### src/rtl/fanout_arb_pkg.sv
// Shared definitions for the fanout arbiter: FSM encoding and default sizing.
package fanout_arb_pkg;

    // Arbiter FSM states; the encoding is part of the block's contract.
    typedef enum logic {
        ST_IDLE  = 1'b0,
        ST_BURST = 1'b1
    } state_t;

    // Default parameter values for the arbiter.
    localparam int NREQ_DEF      = 4;
    localparam int DW_DEF        = 16;
    localparam int BURST_MAX_DEF = 8;

endpackage

### src/rtl/rr_pick.sv
// Combinational round-robin pick: first set bit of i_req at or above
// i_rr_ptr, wrapping past the top index. NREQ is a power of two, so the
// wrap is plain truncation of the index sum.
module rr_pick
    import fanout_arb_pkg::*;
#(
    parameter  int NREQ = NREQ_DEF,
    localparam int IW   = $clog2(NREQ)
) (
    input  logic [NREQ-1:0] i_req,
    input  logic [IW-1:0]   i_rr_ptr,
    output logic            o_found,
    output logic [IW-1:0]   o_index
);

    logic [IW-1:0] w_cand;

    // Scan offsets from farthest to nearest so the nearest requester wins.
    always_comb begin
        o_found = 1'b0;
        o_index = '0;
        w_cand  = '0;
        for (int k = NREQ - 1; k >= 0; k--) begin
            w_cand = i_rr_ptr + IW'(k);
            if (i_req[w_cand]) begin
                o_found = 1'b1;
                o_index = w_cand;
            end
        end
    end

endmodule

### src/rtl/fanout_arb.sv
// Burst arbiter in front of the fanout block. One requester is granted at a
// time and streams up to BURST_MAX beats; the accepted beat is registered and
// presented on data_v/out_data, which feed the fanout directly.
//
// Handshake: a requester beat transfers in a cycle where req_v[i] and
// req_rdy[i] are both high; req_rdy is only ever high for the granted
// requester while in BURST and halt is low. Downstream consumes out_data in
// a cycle where data_v is high and halt is low; while halt is high, data_v
// and out_data hold.
module fanout_arb
    import fanout_arb_pkg::*;
#(
    parameter  int NREQ      = NREQ_DEF,
    parameter  int DW        = DW_DEF,
    parameter  int BURST_MAX = BURST_MAX_DEF,
    localparam int IW        = $clog2(NREQ)
) (
    input  logic               clk,
    input  logic               rst,
    input  logic [NREQ-1:0]    req_v,
    input  logic [NREQ*DW-1:0] req_data,
    input  logic [NREQ-1:0]    req_last,
    output logic [NREQ-1:0]    req_rdy,
    input  logic               halt,
    output logic               data_v,
    output logic [DW-1:0]      out_data,
    output logic [IW-1:0]      grant_id,
    output logic               busy
);

    localparam int CW = $clog2(BURST_MAX + 1);

    state_t        r_state;
    state_t        w_state_next;
    logic [IW-1:0] r_grant_id;
    logic [IW-1:0] r_rr_ptr;
    logic [CW-1:0] r_beat_cnt;
    logic [CW-1:0] w_cnt_inc;
    logic          r_data_v;
    logic [DW-1:0] r_out_data;

    logic          w_found;
    logic [IW-1:0] w_pick;
    logic          w_xfer;
    logic          w_last_beat;
    logic          w_start;
    logic          w_exit;
    logic [DW-1:0] w_beat;

    rr_pick #(
        .NREQ (NREQ)
    ) u_pick (
        .i_req    (req_v),
        .i_rr_ptr (r_rr_ptr),
        .o_found  (w_found),
        .o_index  (w_pick)
    );

    assign w_xfer      = (r_state == ST_BURST) && !halt && req_v[r_grant_id];
    assign w_beat      = req_data[int'(r_grant_id) * DW +: DW];
    assign w_cnt_inc   = r_beat_cnt + CW'(1);
    // The beat that reaches BURST_MAX closes the burst even without last.
    assign w_last_beat = req_last[r_grant_id] || (w_cnt_inc == CW'(BURST_MAX));

    // Ready goes only to the granted requester, and only when not stalled.
    always_comb begin
        req_rdy = '0;
        if ((r_state == ST_BURST) && !halt) begin
            req_rdy[r_grant_id] = 1'b1;
        end
    end

    // Next-state logic: halt freezes everything; an empty granted lane abandons.
    always_comb begin
        w_state_next = r_state;
        w_start      = 1'b0;
        w_exit       = 1'b0;
        case (r_state)
            ST_IDLE: begin
                if (!halt && w_found) begin
                    w_start      = 1'b1;
                    w_state_next = ST_BURST;
                end
            end
            ST_BURST: begin
                if (!halt) begin
                    if (!req_v[r_grant_id] || w_last_beat) begin
                        w_exit       = 1'b1;
                        w_state_next = ST_IDLE;
                    end
                end
            end
            default: begin
                w_state_next = ST_IDLE;
            end
        endcase
    end

    // FSM state register.
    always_ff @(posedge clk or negedge rst) begin
        if (!rst) begin
            r_state <= ST_IDLE;
        end else begin
            r_state <= w_state_next;
        end
    end

    // Grant, round-robin pointer and beat counter bookkeeping.
    always_ff @(posedge clk or negedge rst) begin
        if (!rst) begin
            r_grant_id <= '0;
            r_rr_ptr   <= '0;
            r_beat_cnt <= '0;
        end else begin
            if (w_start) begin
                r_grant_id <= w_pick;
                r_beat_cnt <= '0;
            end else if (w_xfer) begin
                r_beat_cnt <= w_cnt_inc;
            end
            if (w_exit) begin
                r_rr_ptr <= r_grant_id + IW'(1);
            end
        end
    end

    // Output beat register; holds under halt like the fanout input stage.
    always_ff @(posedge clk or negedge rst) begin
        if (!rst) begin
            r_data_v   <= 1'b0;
            r_out_data <= '0;
        end else if (!halt) begin
            r_data_v <= w_xfer;
            if (w_xfer) begin
                r_out_data <= w_beat;
            end
        end
    end

    assign data_v   = r_data_v;
    assign out_data = r_out_data;
    assign grant_id = r_grant_id;
    assign busy     = (r_state == ST_BURST);

endmodule

### config.mk
export PLATFORM = ihp-sg13g2
export DESIGN_NAME = fanout_arb
export DESIGN_NICKNAME = d
export VERILOG_FILES = /design/src/rtl/fanout_arb_pkg.sv /design/src/rtl/rr_pick.sv /design/src/rtl/fanout_arb.sv
export SDC_FILE = /design/constraint.sdc
export NUM_CORES = 1
export LEC_CHECK = 0
export BUFFER_PORTS_ARGS = -buffer_cell sg13g2_buf_2
export CAP_MARGIN = 20
export CORE_UTILIZATION = 47
export CTS_CLUSTER_DIAMETER = 200
export DETAILED_ROUTE_END_ITERATION = 8
export PLACE_DENSITY = 0.82
export SYNTH_ARGS = -nofsm -noshare
export SYNTH_HDL_FRONTEND = slang
export SYNTH_HIERARCHICAL = 1
export SYNTH_SLANG_ARGS = --single-unit
### constraint.sdc
create_clock -name clk -period 1.3 [get_ports clk]
set_clock_uncertainty 0.05 [all_clocks]
set_input_delay 0.325 -clock clk [delete_from_list [all_inputs] [get_ports clk]]
set_output_delay 0.325 -clock clk [all_outputs]
set_load 0.05 [all_outputs]
### ihp-sg13g2_excerpts/config.mk
# From ihp-sg13g2/config.mk (excerpt)
# A value set with ?= is a default, which the design's own settings replace.
export DONT_USE_CELLS += \
sg13g2_lgcp_1 \
sg13g2_sighold \
sg13g2_slgcp_1 \
sg13g2_dfrbp_2
export CORE_MARGIN ?= 17.5
export PLACE_DENSITY ?= 0.65
export MIN_ROUTING_LAYER    ?= Metal2
export MAX_ROUTING_LAYER    ?= Metal5
### ihp-sg13g2_excerpts/tech.lef
# From ihp-sg13g2/lef/sg13g2_tech.lef (excerpt)
LAYER Metal1
  TYPE ROUTING ;
  DIRECTION HORIZONTAL ;
  PITCH 0.42 ;
  WIDTH 0.16 ;
END Metal1
LAYER Metal2
  TYPE ROUTING ;
  DIRECTION VERTICAL ;
  PITCH 0.48 ;
  WIDTH 0.20 ;
END Metal2
LAYER Metal3
  TYPE ROUTING ;
  DIRECTION HORIZONTAL ;
  PITCH 0.42 ;
  WIDTH 0.20 ;
END Metal3
LAYER Metal4
  TYPE ROUTING ;
  DIRECTION VERTICAL ;
  PITCH 0.48 ;
  WIDTH 0.20 ;
END Metal4
LAYER Metal5
  TYPE ROUTING ;
  DIRECTION HORIZONTAL ;
  PITCH 0.42 ;
  WIDTH 0.20 ;
END Metal5
# From ihp-sg13g2/lef/sg13g2_stdcell.lef (excerpt)
SITE CoreSite
  CLASS CORE ;
  SIZE 0.48 BY 3.78 ;
END CoreSite
### ihp-sg13g2_excerpts/setRC.tcl
# From ihp-sg13g2/setRC.tcl (excerpt)
# Resistance in kohm and capacitance in pF, per um of wire. Final timing uses extracted values instead.
set_layer_rc -layer Metal2 -resistance 2.53519E-03 -capacitance 1.69121E-04
set_layer_rc -layer Metal3 -resistance 1.54329E-03 -capacitance 1.82832E-04
set_layer_rc -layer Metal4 -resistance 6.31424E-04 -capacitance 1.66454E-04
set_layer_rc -layer Metal5 -resistance 6.84051E-04 -capacitance 8.57431E-05
set_wire_rc -signal -resistance 2.07259E-03 -capacitance 1.73072E-04
set_wire_rc -clock -resistance 2.48603E-03 -capacitance 1.44812E-04
### ihp-sg13g2_excerpts/cells.lib
/* An excerpt, not the whole library; the values are those that the flow read. Cells: for some kinds
   of gate, the type with the most instances after synthesis of run 1. It also covers part of the
   worst setup path after synthesis of run 1. Delay tables are given for some arcs of that path, cut
   to the rows and columns near its slews and loads. The other tables are samples, cut to their
   first index points. Other cells, attributes and tables are omitted. */
/* ihp-sg13g2/lib/sg13g2_stdcell_typ_1p20V_25C.lib */
library (sg13g2_stdcell_typ_1p20V_25C) {
  delay_model : table_lookup;
  capacitive_load_unit (1,pf);
  leakage_power_unit : "1pW";
  time_unit : "1ns";
  voltage_unit : "1V";
  input_threshold_pct_fall : 50;
  input_threshold_pct_rise : 50;
  nom_temperature : 25;
  nom_voltage : 1.2;
  output_threshold_pct_fall : 50;
  output_threshold_pct_rise : 50;
  slew_lower_threshold_pct_fall : 20;
  slew_lower_threshold_pct_rise : 20;
  slew_upper_threshold_pct_fall : 80;
  slew_upper_threshold_pct_rise : 80;
  operating_conditions (sg13g2_stdcell_typ_1p20V_25C) {
    process : 1;
    temperature : 25;
    voltage : 1.2;
  }
  power_lut_template (POWER_7x7ds1) {
    variable_1 : input_transition_time;
    variable_2 : total_output_net_capacitance;
  }
  lu_table_template (TIMING_DELAY_7x7ds1) {
    variable_1 : input_net_transition;
    variable_2 : total_output_net_capacitance;
  }
  power_lut_template (passive_POWER_7x1ds1) {
    variable_1 : input_transition_time;
  }
  cell (sg13g2_buf_1) {
    area : 7.2576;
    pin (X) {
      direction : "output";
      function : "A";
      timing () {
        related_pin : "A";
        timing_sense : positive_unate;
        timing_type : combinational;
        cell_fall (TIMING_DELAY_7x7ds1) {
          index_1 ("0.0186, 0.0966");
          index_2 ("0.039, 0.0648");
          values ( \
            "0.142774, 0.200168", \
            "0.177085, 0.234525" \
          );
        }
      }
    }
    pin (A) {
      direction : "input";
      capacitance : 0.00226339;
    }
  }
  cell (sg13g2_buf_2) {
    area : 9.072;
    pin (X) {
      direction : "output";
      function : "A";
      timing () {
        related_pin : "A";
        timing_sense : positive_unate;
        timing_type : combinational;
        cell_fall (TIMING_DELAY_7x7ds1) {
          index_1 ("0.174, 0.3294");
          index_2 ("0.001, 0.0468, 0.078");
          values ( \
            "0.121182, 0.185907, 0.221283", \
            "0.154834, 0.224317, 0.259635" \
          );
        }
      }
    }
    pin (A) {
      direction : "input";
      capacitance : 0.00261926;
    }
  }
  cell (sg13g2_dfrbpq_1) {
    area : 48.9888;
    cell_leakage_power : 510.516;
    pin (Q) {
      direction : "output";
      function : "IQ";
      timing () {
        related_pin : "CLK";
        timing_sense : non_unate;
        timing_type : rising_edge;
        cell_fall (TIMING_DELAY_7x7ds1) {
          index_1 ("0.0186, 0.0966");
          index_2 ("0.039, 0.0648, 0.108");
          values ( \
            "0.243731, 0.300859, 0.396453", \
            "0.281603, 0.338701, 0.434144" \
          );
        }
      }
    }
    pin (CLK) {
      direction : "input";
      capacitance : 0.00276968;
      internal_power () {
        rise_power (passive_POWER_7x1ds1) {
          index_1 ("0.0186, 0.0966");
          values ( \
            "0.0110468, 0.0106605" \
          );
        }
      }
    }
    pin (D) {
      direction : "input";
      capacitance : 0.00141962;
    }
    pin (RESET_B) {
      direction : "input";
      capacitance : 0.00508666;
    }
    ff (IQ,IQN) {
      clear : "RESET_B'";
      clocked_on : "CLK";
      next_state : "D";
    }
  }
  cell (sg13g2_inv_1) {
    area : 5.4432;
    cell_leakage_power : 63.0032;
    pin (Y) {
      direction : "output";
      function : "!(A)";
    }
    pin (A) {
      direction : "input";
      capacitance : 0.00286745;
    }
  }
  cell (sg13g2_mux2_1) {
    area : 18.144;
    cell_leakage_power : 246.339;
    pin (X) {
      direction : "output";
      function : "(!S*A0)+(S*A1)";
      internal_power () {
        related_pin : "S";
        rise_power (POWER_7x7ds1) {
          index_1 ("0.0186, 0.0966");
          index_2 ("0.001, 0.0234, 0.039");
          values ( \
            "0.00907677, 0.00945737, 0.00948487", \
            "0.00898543, 0.00934673, 0.00940513" \
          );
        }
      }
    }
    pin (A0) {
      direction : "input";
      capacitance : 0.00278055;
    }
    pin (A1) {
      direction : "input";
      capacitance : 0.00288461;
    }
    pin (S) {
      direction : "input";
      capacitance : 0.00505031;
    }
  }
  cell (sg13g2_nand2b_1) {
    area : 9.072;
    cell_leakage_power : 128.618;
    pin (Y) {
      direction : "output";
      function : "!(!A_N*B)";
    }
    pin (A_N) {
      direction : "input";
      capacitance : 0.00224218;
    }
    pin (B) {
      direction : "input";
      capacitance : 0.00302537;
    }
  }
  cell (sg13g2_nor2_1) {
    area : 7.2576;
    cell_leakage_power : 82.9235;
    pin (Y) {
      direction : "output";
      function : "!(A+B)";
    }
    pin (A) {
      direction : "input";
      capacitance : 0.00304068;
    }
    pin (B) {
      direction : "input";
      capacitance : 0.00291906;
    }
  }
  cell (sg13g2_nor3_1) {
    area : 9.072;
    pin (Y) {
      direction : "output";
      function : "!(A+B+C)";
      timing () {
        related_pin : "B";
        timing_sense : negative_unate;
        timing_type : combinational;
        cell_rise (TIMING_DELAY_7x7ds1) {
          index_1 ("0.0966, 0.174");
          index_2 ("0.039, 0.0648");
          values ( \
            "0.436026, 0.66196", \
            "0.462346, 0.688677" \
          );
        }
      }
    }
    pin (A) {
      direction : "input";
      capacitance : 0.00301098;
    }
    pin (B) {
      direction : "input";
      capacitance : 0.00302226;
    }
    pin (C) {
      direction : "input";
      capacitance : 0.00289876;
    }
  }
}
; ---- Use of the excerpt's cells after synthesis of run 1
[synth_cells_by_type]
columns = cell, count, area_um2
row1 = dfrbpq_1, 26, 1273.7
row2 = mux2_1, 23, 417.3
row3 = nand2b_1, 10, 90.7
row4 = nor2_1, 8, 58.1
row5 = inv_1, 6, 32.7
row6 = nor3_1, 3, 27.2
row7 = buf_2, 2, 18.1
row8 = buf_1, 1, 7.3
row9 = other types (16), 47, 1025.1
row10 = total, 126, 2950.2

; ---- Worst setup path after synthesis of run 1, arc by arc
; Ideal clock, no wire load.
[synth_path_start]
path_type = register to output
launch_clock_arrival_ns = 0.0000
[synth_arcs]
columns = cell, arc, edge_in_out, in_slew_ns, fanout, load_pF, arc_delay_ns, out_arrival_ns
row1 = dfrbpq_1, CLK->Q, rise->fall, 0.0000, 5, 0.0654, 0.2932, 0.2932
row2 = buf_2, A->X, fall->fall, 0.2038, 10, 0.0486, 0.1953, 0.4885
row3 = buf_1, A->X, fall->fall, 0.0876, 10, 0.0459, 0.1885, 0.6769
row4 = nor3_1, B->Y, fall->rise, 0.1473, 1, 0.0500, 0.5497, 1.2266
[synth_path_end]
arrival_ns = 1.2266
t_required_ns = 0.9250
slack_ns = -0.3016

==> results.md, run 1 <==
* Status: finished, final reports clean
* Count of mapped cells out of synthesis at approximately 130
* Chain of cells forming the critical path: buf_2 > nor3_2 > buf_2
* Final Instance Area at 4040 µm²
* Critical path buffers and inverters at 2
* Endpoint type of the worst setup path: output port
* Number of distinct library cell variants in the gate-level netlist after synthesis at 24
* Clock latency reported for the late side of the worst-skew pair at roughly 0.2 ns
* Initial DRC count at between 100 and 150
* Flop and latch count out of synthesis at 26
* GP Congestion at approximately 0.56
* Total wire length at between 7000 and 8000 µm
* Root Buffer: buf_4
* Pin count of the biggest net entering global routing at 9
* # DRC at 0
* Number of buffers inserted by post-CTS setup repair at 0
* Hpwl dp at between 6000 and 7000 µm
* Classification of the worst-slack hold path: flop to flop
* Routed len/inst at approximately 29 µm
* Worst Hold Depth at 1
* Max_cap viols at 0
* Initial antenna violation count at 0
* Maximum level of the CTS H-tree at 2
* Die ar. at 13000 µm²
* Ys flop type: dfrbpq_1
* Maximum operating frequency at roughly 800 MHz
* Endpoint arrival time on the critical path at 0.85 ns
* Cell taking the most area after synthesis: dfrbpq_1
* Sequential-to-total area share from yosys stat at 0.432
* Total Nets Final at 320
* CTS tree: done
* Cell area after technology mapping at just under 3000 µm²
* Synth warn at 4
* Cell type with the highest occurrence count on the critical path: buf_2
* Power density relative to cell area at ~1100 nW/µm²
* DR vias/cell at 5.55
* Dominant cells by area after synthesis: dfrbpq_1 (43%), mux4_1 (22%), mux2_1 (14%), nand2b_1 (3.1%), nor2_1 (2.0%)
* Setup violators final at 0
* Global-route total usage across every layer at 0.0763
* Total global routing overflow at 0
* Die X-Extent at ~110 µm
* Number of buffers added on ports at 98
* CP max stage delay at around 0.23 ns
* Worst reg2reg startpoint: grant_id[0]$_DFFE_PN0P_
* Final setup slack of the worst path at 0.0741 ns
* Residual antenna-violating net count after detailed routing at 0
* Number of buffers added by the clock tree synthesis step at 5
* Max Root-Sink Buffers at 2
* DR pass1 iterations at 4
* Worst Max-Slew Pin Slew at 0.241 ns
* Global-route wire length before repair at around 11000 µm
* Final Hold Vio Count at 0
* Starting Density at 0.496
* Filler cells at 287
* Clock-pin slew on the worst setup and hold paths at roughly 0.05 ns
* Maximum resistive drop on vdd at about 7300 µV
* RSZ-0062 raised after global routing: no
* Count of boundary I/O pins at 99
* Count of inserted antenna diode cells at 0
* Kind of cell adding the most delay to the critical path: buffers and inverters
* Start point of the critical path: grant_id[0]$_DFFE_PN0P_
* Max-fanout violation count at 0
* Placeable core area at approximately 6000 µm²
* Post-Synthesis Net Count at between 200 and 250
* Max FO, Critical Path at 8
* Post-Place Cell Area at approximately 3900 µm²
* Via count of the first global-routing pass at 1561
* Leakage power of the design at roughly 150 nW
* Post-Synthesis Mean Instance Area at 23.4 µm²
* Capture point of the worst reg-to-reg path: r_rr_ptr[1]$_DFFE_PN0P_
* Remaining max-slew budget at the tightest pin at 0.904
* Height of the chip at approximately 110 µm
* Area growth from synthesis to layout at 36.9%
* Cell type of the slowest stage on the worst timing path: dfrbpq_2
* Required time of the critical path at roughly 0.93 ns
* Hold Slack at around 0.27 ns
* Min-Delay Endpoint: out_data[4]$_DFFE_PN0P_
* Vias after detailed routing at about 1400
* Reg2reg path depth at 4
* Category of the most critical setup path: flop to output port
* Worst Min Path Start: out_data[4]$_DFFE_PN0P_
* Final period util at 0.943
* Critical Path Start Type: flop
* Register-to-register setup slack at around 0.1 ns
* Proportion of netlist area held by the largest area contributor at 0.432
* FP Rows at 20
* TAP cells at 0
* Worst slack, placed at approximately 0.064 ns
* Final Max Slew Viols at 0
* Share of layout cells above drive strength 1 at 0.482
* Final period demand of the worst path at around 1.2 ns
* Clk sink count at 26
## repair_timing
item | CTS | global route
setup endpoints to repair | 3 | 3
hold buffers | 0 | 0
gates resized for setup | 2 | 3
## cell usage in the layout, fill, tap and decap left out, types with 5 or more instances in the layout
| cell | n |
|---|---|
| nor2_1 | 7 |
| nand2b_1 | 10 |
| buf_1 | 13 |
| a21oi_1 | 5 |
| inv_1 | 8 |
| buf_2 | 100 |
| dfrbpq_1 | 24 |
| mux2_1 | 23 |
| buf_4 | 7 |
| mux4_1 | 17 |
| o21ai_1 | 5 |
## sequential cells by signal, summed over array words and instances (netlist names)
register	count
r_rr_ptr	2
r_beat_cnt	4
busy	1
data_v	1
out_data	16
grant_id	2
## layout make-up
class,count,area [µm²],share of cell area
multi-input cells,88,1540,0.382
flip-flops and latches,26,1280,0.316
clock inverters,2,10.9,0.00270
repair buffers,118,1100,0.273
inverters,6,32.7,0.00809
clock buffers,5,72.6,0.0180
## worst max path at each step
| stage | slack, ns | cells after the start | endpoint |
|---|---|---|---|
| after floorplan | -0.03 | 3 | req_rdy[0] |
| after global placement | 0.08 | 5 | r_rr_ptr[0]$_DFFE_PN0P_ |
| after global routing | 0.007 | 4 | req_rdy[3] |
| after detailed placement | 0.06 | 5 | r_rr_ptr[1]$_DFFE_PN0P_ |
| final | 0.07 | 3 | req_rdy[0] |
| after CTS | 0.02 | 4 | req_rdy[1] |
## power breakdown
group	switching [mW]	internal, mW	total [mW]
sequential	0.165	1.60	1.77
combinational	1.11	1.10	2.21
clock	0.169	0.147	0.316
total	1.44	2.85	4.29
## metrics by stage
stage               TNS, ns   util  power [mW]  instances
floorplan           -0.0350      -        3.44        126
global placement          0  0.663        3.96        239
detailed placement        0  0.663        4.00        239
CTS                       0  0.678        4.32        246
global route              0  0.679        4.49        245
finish                    0  0.679        4.29        245
## synthesized netlist by cell type, types with 2 or more instances
library cell,instances
a21oi_1,5
nand2_1,3
nand2b_1,10
inv_1,6
mux4_1,17
a221oi_1,2
nor2_1,8
mux2_1,23
buf_2,2
dfrbpq_1,26
nand3_1,2
nand3b_1,2
buf_8,2
nor2b_2,2
nor3_1,3
o21ai_1,5
## kinds of logic after synthesis
| kind of cell | after synthesis | synth area share |
|---|---|---|
| AOI/OAI and AO/OA | 13 | 0.0449 |
| DFF | 26 | 0.432 |
| buffers and inverters | 12 | 0.0510 |
| xor gates and xnor gates | 1 | 0.00492 |
| muxes | 40 | 0.361 |
| and+or+nand+nor | 34 | 0.106 |
## metal layers
metal	part of all wire	wire [µm]	track usage
Metal5	0	0	0
Metal4	0.0063	45	0
Metal3	0.44	3130	0.123
Metal2	0.55	3930	0.190
Power figures use the tool's default switching activity.
==> run 2, diff against run 1 <==
CORE_UTILIZATION = 50   (was 47)
PLACE_DENSITY = 0.87   (was 0.82)
clock period = 1.6 ns   (was 1.3 ns; I/O delays follow)
==> results.md, run 2 (same netlist as run 1, synthesis figures left out) <==
* Kind of cell adding the most delay to the critical path: buffers and inverters
* Number of buffers added by the clock tree synthesis step at 5 (unchanged)
* Clock latency reported for the late side of the worst-skew pair at 0.19 ns (about the same)
* Total power at 3.40 mW (-21%)
* Hold Slack at 0.270 ns (-0.00107 ns)
* Global-route wire length before repair at 10200 µm (-5.3%)
* Final Hold Vio Count at 0 (unchanged)
* Height of the chip at 112 µm (-2.1%)
* Worst slack, placed at 0.178 ns (+0.114 ns)
* Power density relative to cell area at 871 nW/µm² (-18%)
* Max FO, Critical Path at 7 (-1)
* Flip-flop count of the largest register after layout at 16 (unchanged)
* FP Rows at 19 (-5.0%)
* TAP cells at 0 (unchanged)
* Final period demand of the worst path at approximately 1.4 ns
* Routed len/inst at 29.4 µm (+1.3%)
* Critical path buffers and inverters at 2 (unchanged)
* Leading cell type in the layout, fill and taps excluded: buf_2
* Total global routing overflow at 0 (unchanged)
* Chain of cells forming the critical path: buf_1 > nor3_1 > buf_2
* Gates resized, CTS repair at 0 (-2)
* Required time of the critical path at 1.15 ns (+0.22 ns)
* Classification of the worst-slack hold path: flop to flop
* Area growth from synthesis to layout at 32.3%
* Residual antenna-violating net count after detailed routing at 0 (unchanged)
* Share of layout cells above drive strength 1 at 0.464 (-0.0175)
* Leakage power of the design at 128 nW (-14%)
* Most used cells in the layout excluding fill and tap cells: buf_2 (101), dfrbpq_1 (26), mux2_1 (23)
* Setup total negative slack at 0 ns (unchanged)
* CTS tree: done
* Worst Min Path Start: out_data[2]$_DFFE_PN0P_
* Max_cap viols at 0 (unchanged)
* Endpoint arrival time on the critical path at 0.94 ns (+0.09 ns)
* Pin count of the biggest net entering global routing at 9 (unchanged)
* Vias after detailed routing at 1301 (-4.3%)
* Initial DRC count at 41 (-64%)
* Endpoint type of the worst setup path: output port
* Initial antenna violation count at 0 (unchanged)
* Filler cells at 251 (-13%)
* Maximum resistive drop on vdd at 13200 µV (+81%)
* Number of buffers added to fix hold violations after cts at 0 (unchanged)
* Via count of the first global-routing pass at 1384 (-11%)
* Cell type of the slowest stage on the worst timing path: dfrbpq_1
* Maximum level of the CTS H-tree at 2 (unchanged)
* Final setup slack of the worst path at 0.213 ns (+0.139 ns)
* Final Max Slew Viols at 0 (unchanged)
* Status: finished, final reports clean
* Die X-Extent at 112 µm (-2.1%)
* # DRC at 0 (unchanged)
* Worst Max-Slew Pin Slew at 0.353 ns (+0.113 ns)
* Starting Density at 0.538 (+0.0425)
* Placeable core area at 5480 µm² (-7.9%)
* Setup violators final at 0 (unchanged)
* Max-fanout violation count at 0 (unchanged)
* Number of buffers inserted by post-CTS setup repair at 0 (unchanged)
* Start point of the critical path: grant_id[1]$_DFFE_PN0P_
* Layout Utilization at 0.712 (+0.0337)
* CP max stage delay at 0.28 ns (+0.05 ns)
* Category of the most critical setup path: flop to output port
* RSZ-0062 raised after global routing: no
* Die ar. at 12500 µm² (-4.2%)
* DR vias/cell at 5.49 (-1.0%)
* Count of inserted antenna diode cells at 0 (unchanged)
* Number of buffers added on ports at 98 (unchanged)
* Clock-pin slew on the worst setup and hold paths at 0.05 ns (about the same)
* Total wire length at 6960 µm (-2.1%)
* Final period util at 0.867
* Remaining max-slew budget at the tightest pin at 0.859 (-0.0449)
* Maximum operating frequency at about 720 MHz
* Critical Path Start Type: flop
* Global-route total usage across every layer at 0.0758 (-0.000508)
* DR pass1 iterations at 4 (unchanged)
* Total Nets Final at 312 (-2.5%)
* Max Root-Sink Buffers at 2 (unchanged)
* Worst reg2reg startpoint: grant_id[0]$_DFFE_PN0P_
* Count of boundary I/O pins at 99 (unchanged)
* GP Congestion at 0.567 (+2.1%)
* Clk sink count at 26 (unchanged)
* Root Buffer: buf_4
* Hpwl dp at 6070 µm (-0.96%)
==> run 2: worst paths after layout <==
check	endpoint	slack, ns	depth (start not counted)
worst max-delay path	req_rdy[1]	0.21	3
worst min-delay path	out_data[2]$_DFFE_PN0P_	0.27	1
worst max register to register	r_rr_ptr[0]$_DFFE_PN0P_	0.33	4
worst min register to register	out_data[2]$_DFFE_PN0P_	0.27	1
max in group asynchronous	r_rr_ptr[0]$_DFFE_PN0P_	0.82	2
min in group asynchronous	out_data[4]$_DFFE_PN0P_	0.40	1
==> run 2: worst register-to-register path, stage by stage, from the launching register on <==
cell and delay (ns):
dfrbpq_1 0.25, inv_1 0.17, mux4_1 0.26, o21ai_1 0.22, mux2_1 0.21
==> run 2: power by group <==
part	internal [mW]	switching (mW)
logic	0.838	0.877
clock network	0.119	0.128
registers	1.30	0.144
total	2.25	1.15
==> run 2: layout make-up <==
cell class | instances | area [µm²] | share of cell area
Sequential cell | 26 | 1270 | 0.326
Clock inverter | 2 | 10.9 | 0.00279
Clock buffer | 5 | 72.6 | 0.0186
Timing Repair Buffer | 110 | 982 | 0.251
Multi-Input combinational cell | 88 | 1530 | 0.393
Inverter | 6 | 32.7 | 0.00836
==> run 2: through the flow <==
stage          instances  instance area (µm²)
2_1_floorplan        126                 2960
3_3_place_gp         230                 3820
3_5_place_dp         230                 3820
4_1_cts              237                 3900
5_1_grt              237                 3900
6_report             237                 3900
==> run 2: per-layer routing <==
metal / wire, µm / vias to the layer above / share of wire / track usage
Metal5: 0 / - / 0 / 0
Metal2: 4070 / 557 / 0.59 / 0.205
Metal4: 39 / 0 / 0.0056 / 0
Metal3: 2850 / 10 / 0.41 / 0.110
Metal1: - / 734 / - / -
==> run 3, diff against run 2 <==
CORE_MARGIN = 24   (was not set)
==> results.md, run 3 (same netlist as run 1, synthesis figures left out) <==
* Area growth from synthesis to layout at 32.0%
* Multi-input gate area at 1530 µm² (unchanged)
* Cell type of the slowest stage on the worst timing path: buf_2
* Endpoint type of the worst setup path: output port
* Pin count of the biggest net entering global routing at 9 (unchanged)
* Classification of the worst-slack hold path: flop to flop
* Required time of the critical path at 1.15 ns (about the same)
* Total power at 3.43 mW (+0.84%)
* Final period util at 0.841 (-0.0257)
* Area taken by flip-flops and latches at 1270 µm² (unchanged)
* Number of buffers added to fix hold violations after cts at 0 (unchanged)
* Total Nets Final at 311 (-0.32%)
* DR pass1 iterations at 4 (unchanged)
* Worst Max-Slew Pin Slew at 0.393 ns (+0.0393 ns)
* CP max stage delay at 0.17 ns (-0.11 ns)
* Starting Density at 0.535 (-0.00336)
* GP Congestion at 0.621 (+9.6%)
* Height of the chip at 125 µm (+12%)
* Layout Utilization at 0.706 (-0.00610)
* Max-fanout violation count at 0 (unchanged)
* Gates resized, CTS repair at 0 (unchanged)
* Maximum resistive drop on vdd at 4270 µV (-68%)
* Hpwl dp at 6840 µm (+13%)
* FP Rows at 19 (unchanged)
* Total global routing overflow at 0 (unchanged)
* Count of inserted antenna diode cells at 0 (unchanged)
* TAP cells at 0 (unchanged)
* Cell-internal power at 2.25 mW (about the same)
* Share of power burned in the clock network at 0.074 (about the same)
* Power density relative to cell area at 881 nW/µm² (+1.1%)
* Critical Path Start Type: primary input
* Leakage power of the design at 130 nW (+2.0%)
* Routed len/inst at 33.3 µm (+13%)
* Clock latency reported for the late side of the worst-skew pair at 0.19 ns (about the same)
* Share of layout cells above drive strength 1 at 0.462 (-0.00227)
* Status: finished, final reports clean
* # DRC at 0 (unchanged)
* Flip-flop count of the largest register after layout at 16 (unchanged)
* Maximum level of the CTS H-tree at 2 (unchanged)
* Endpoint arrival time on the critical path at 0.90 ns (-0.04 ns)
* Final cell count without fillers at 236 (-0.42%)
* Global-route wire length before repair at 11400 µm (+13%)
* Via count of the first global-routing pass at 1489 (+7.6%)
* Initial DRC count at 46 (+12%)
* Final period demand of the worst path at 1.35 ns (-0.0412 ns)
* Setup violators final at 0 (unchanged)
* Total placed cells including tap cells at 229 (-0.43%)
* Clk sink count at 26 (unchanged)
* Total wire length at 7850 µm (+13%)
* Final Hold Vio Count at 0 (unchanged)
* Initial antenna violation count at 0 (unchanged)
* DR vias/cell at 5.89 (+7.3%)
* Max FO, Critical Path at 5 (-2)
* Setup total negative slack at 0 ns (unchanged)
* Final Max Slew Viols at 0 (unchanged)
* Clock-pin slew on the worst setup and hold paths at 0.04 ns (about the same)
* Number of buffers added on ports at 98 (unchanged)
* Die X-Extent at 125 µm (+12%)
* Sequential group share of total power at 0.420 (-0.004)
* Leading cell type in the layout, fill and taps excluded: buf_2
* RSZ-0062 raised after global routing: no
* Count of boundary I/O pins at 99 (unchanged)
* Maximum operating frequency at 743 MHz (+3.1%)
* Psw at 1.18 mW (+2.5%)
* Max Root-Sink Buffers at 2 (unchanged)
* Number of buffers added by the clock tree synthesis step at 5 (unchanged)
* Vias after detailed routing at 1390 (+6.8%)
* Die ar. at 15600 µm² (+25%)
* Chain of cells forming the critical path: buf_2 > nand3b_1 > nor2_1 > buf_2
* Remaining max-slew budget at the tightest pin at 0.843 (-0.0157)
* Global-route total usage across every layer at 0.0688 (-0.00701)
* Combinational fraction of design power at 0.506 (+0.002)
* Number of buffers inserted by post-CTS setup repair at 0 (unchanged)
* Most used cells in the layout excluding fill and tap cells: buf_2 (100), dfrbpq_1 (26), mux2_1 (23)
* Cell type with the highest occurrence count on the critical path: buf_2
* Max_cap viols at 0 (unchanged)
* Sw Share at 0.343 (+0.00571)
* Root Buffer: buf_4
* Filler cells at 250 (-0.40%)
* CTS tree: done
* Residual antenna-violating net count after detailed routing at 0 (unchanged)
* Placeable core area at 5520 µm² (+0.63%)
* Category of the most critical setup path: primary input to output port
-- run 3: final timing paths --
check	slack, ns	startpoint	depth (start not counted)	end
max in group asynchronous	0.84	rst	2	out_data[0]$_DFFE_PN0P_
min in group asynchronous	0.38	rst	1	out_data[3]$_DFFE_PN0P_
hold / removal	0.27	out_data[4]$_DFFE_PN0P_	1	out_data[4]$_DFFE_PN0P_
hold reg to reg	0.27	out_data[4]$_DFFE_PN0P_	1	out_data[4]$_DFFE_PN0P_
setup / recovery	0.25	halt	4	req_rdy[2]
setup reg to reg	0.32	grant_id[1]$_DFFE_PN0P_	5	out_data[0]$_DFFE_PN0P_
-- run 3: final cells by class --
cell class,count,area share
timing repair buffer,109,0.250
multi-input combinational,88,0.394
clock buffer,5,0.0186
clock inverter,2,0.00279
inverter,6,0.00838
sequential,26,0.327
-- run 3: critical path, delay by kind of cell --
family                 cells  cell delay, ns
and+or+nand+nor            2            0.24
buffers and inverters      2            0.25
-- run 3: power groups by stage --
stage               registers (mW)  clock network, mW  logic [mW]
floorplan                     1.82                  0       0.971
global placement              1.45                  0        1.71
detailed placement            1.45                  0        1.75
CTS                           1.44              0.257        1.75
global route                  1.47              0.272        1.83
finish                        1.44              0.253        1.74
-- run 3: per-stage QoR --
| stage | area (µm²) | worst slack, ns | hold slack [ns] |
|---|---|---|---|
| floorplan | 2960 | 0.0185 | 0.288 |
| global placement | 3810 | 0.181 | 0.257 |
| detailed placement | 3810 | 0.112 | 0.260 |
| CTS | 3900 | 0.233 | 0.275 |
| global route | 3900 | 0.160 | 0.279 |
| finish | 3900 | 0.255 | 0.271 |
-- run 3: layer usage --
layer	GRT usage	wire length (µm)
Metal2	0.181	4390
Metal3	0.103	3330
Metal4	0	124
Metal5	0	0
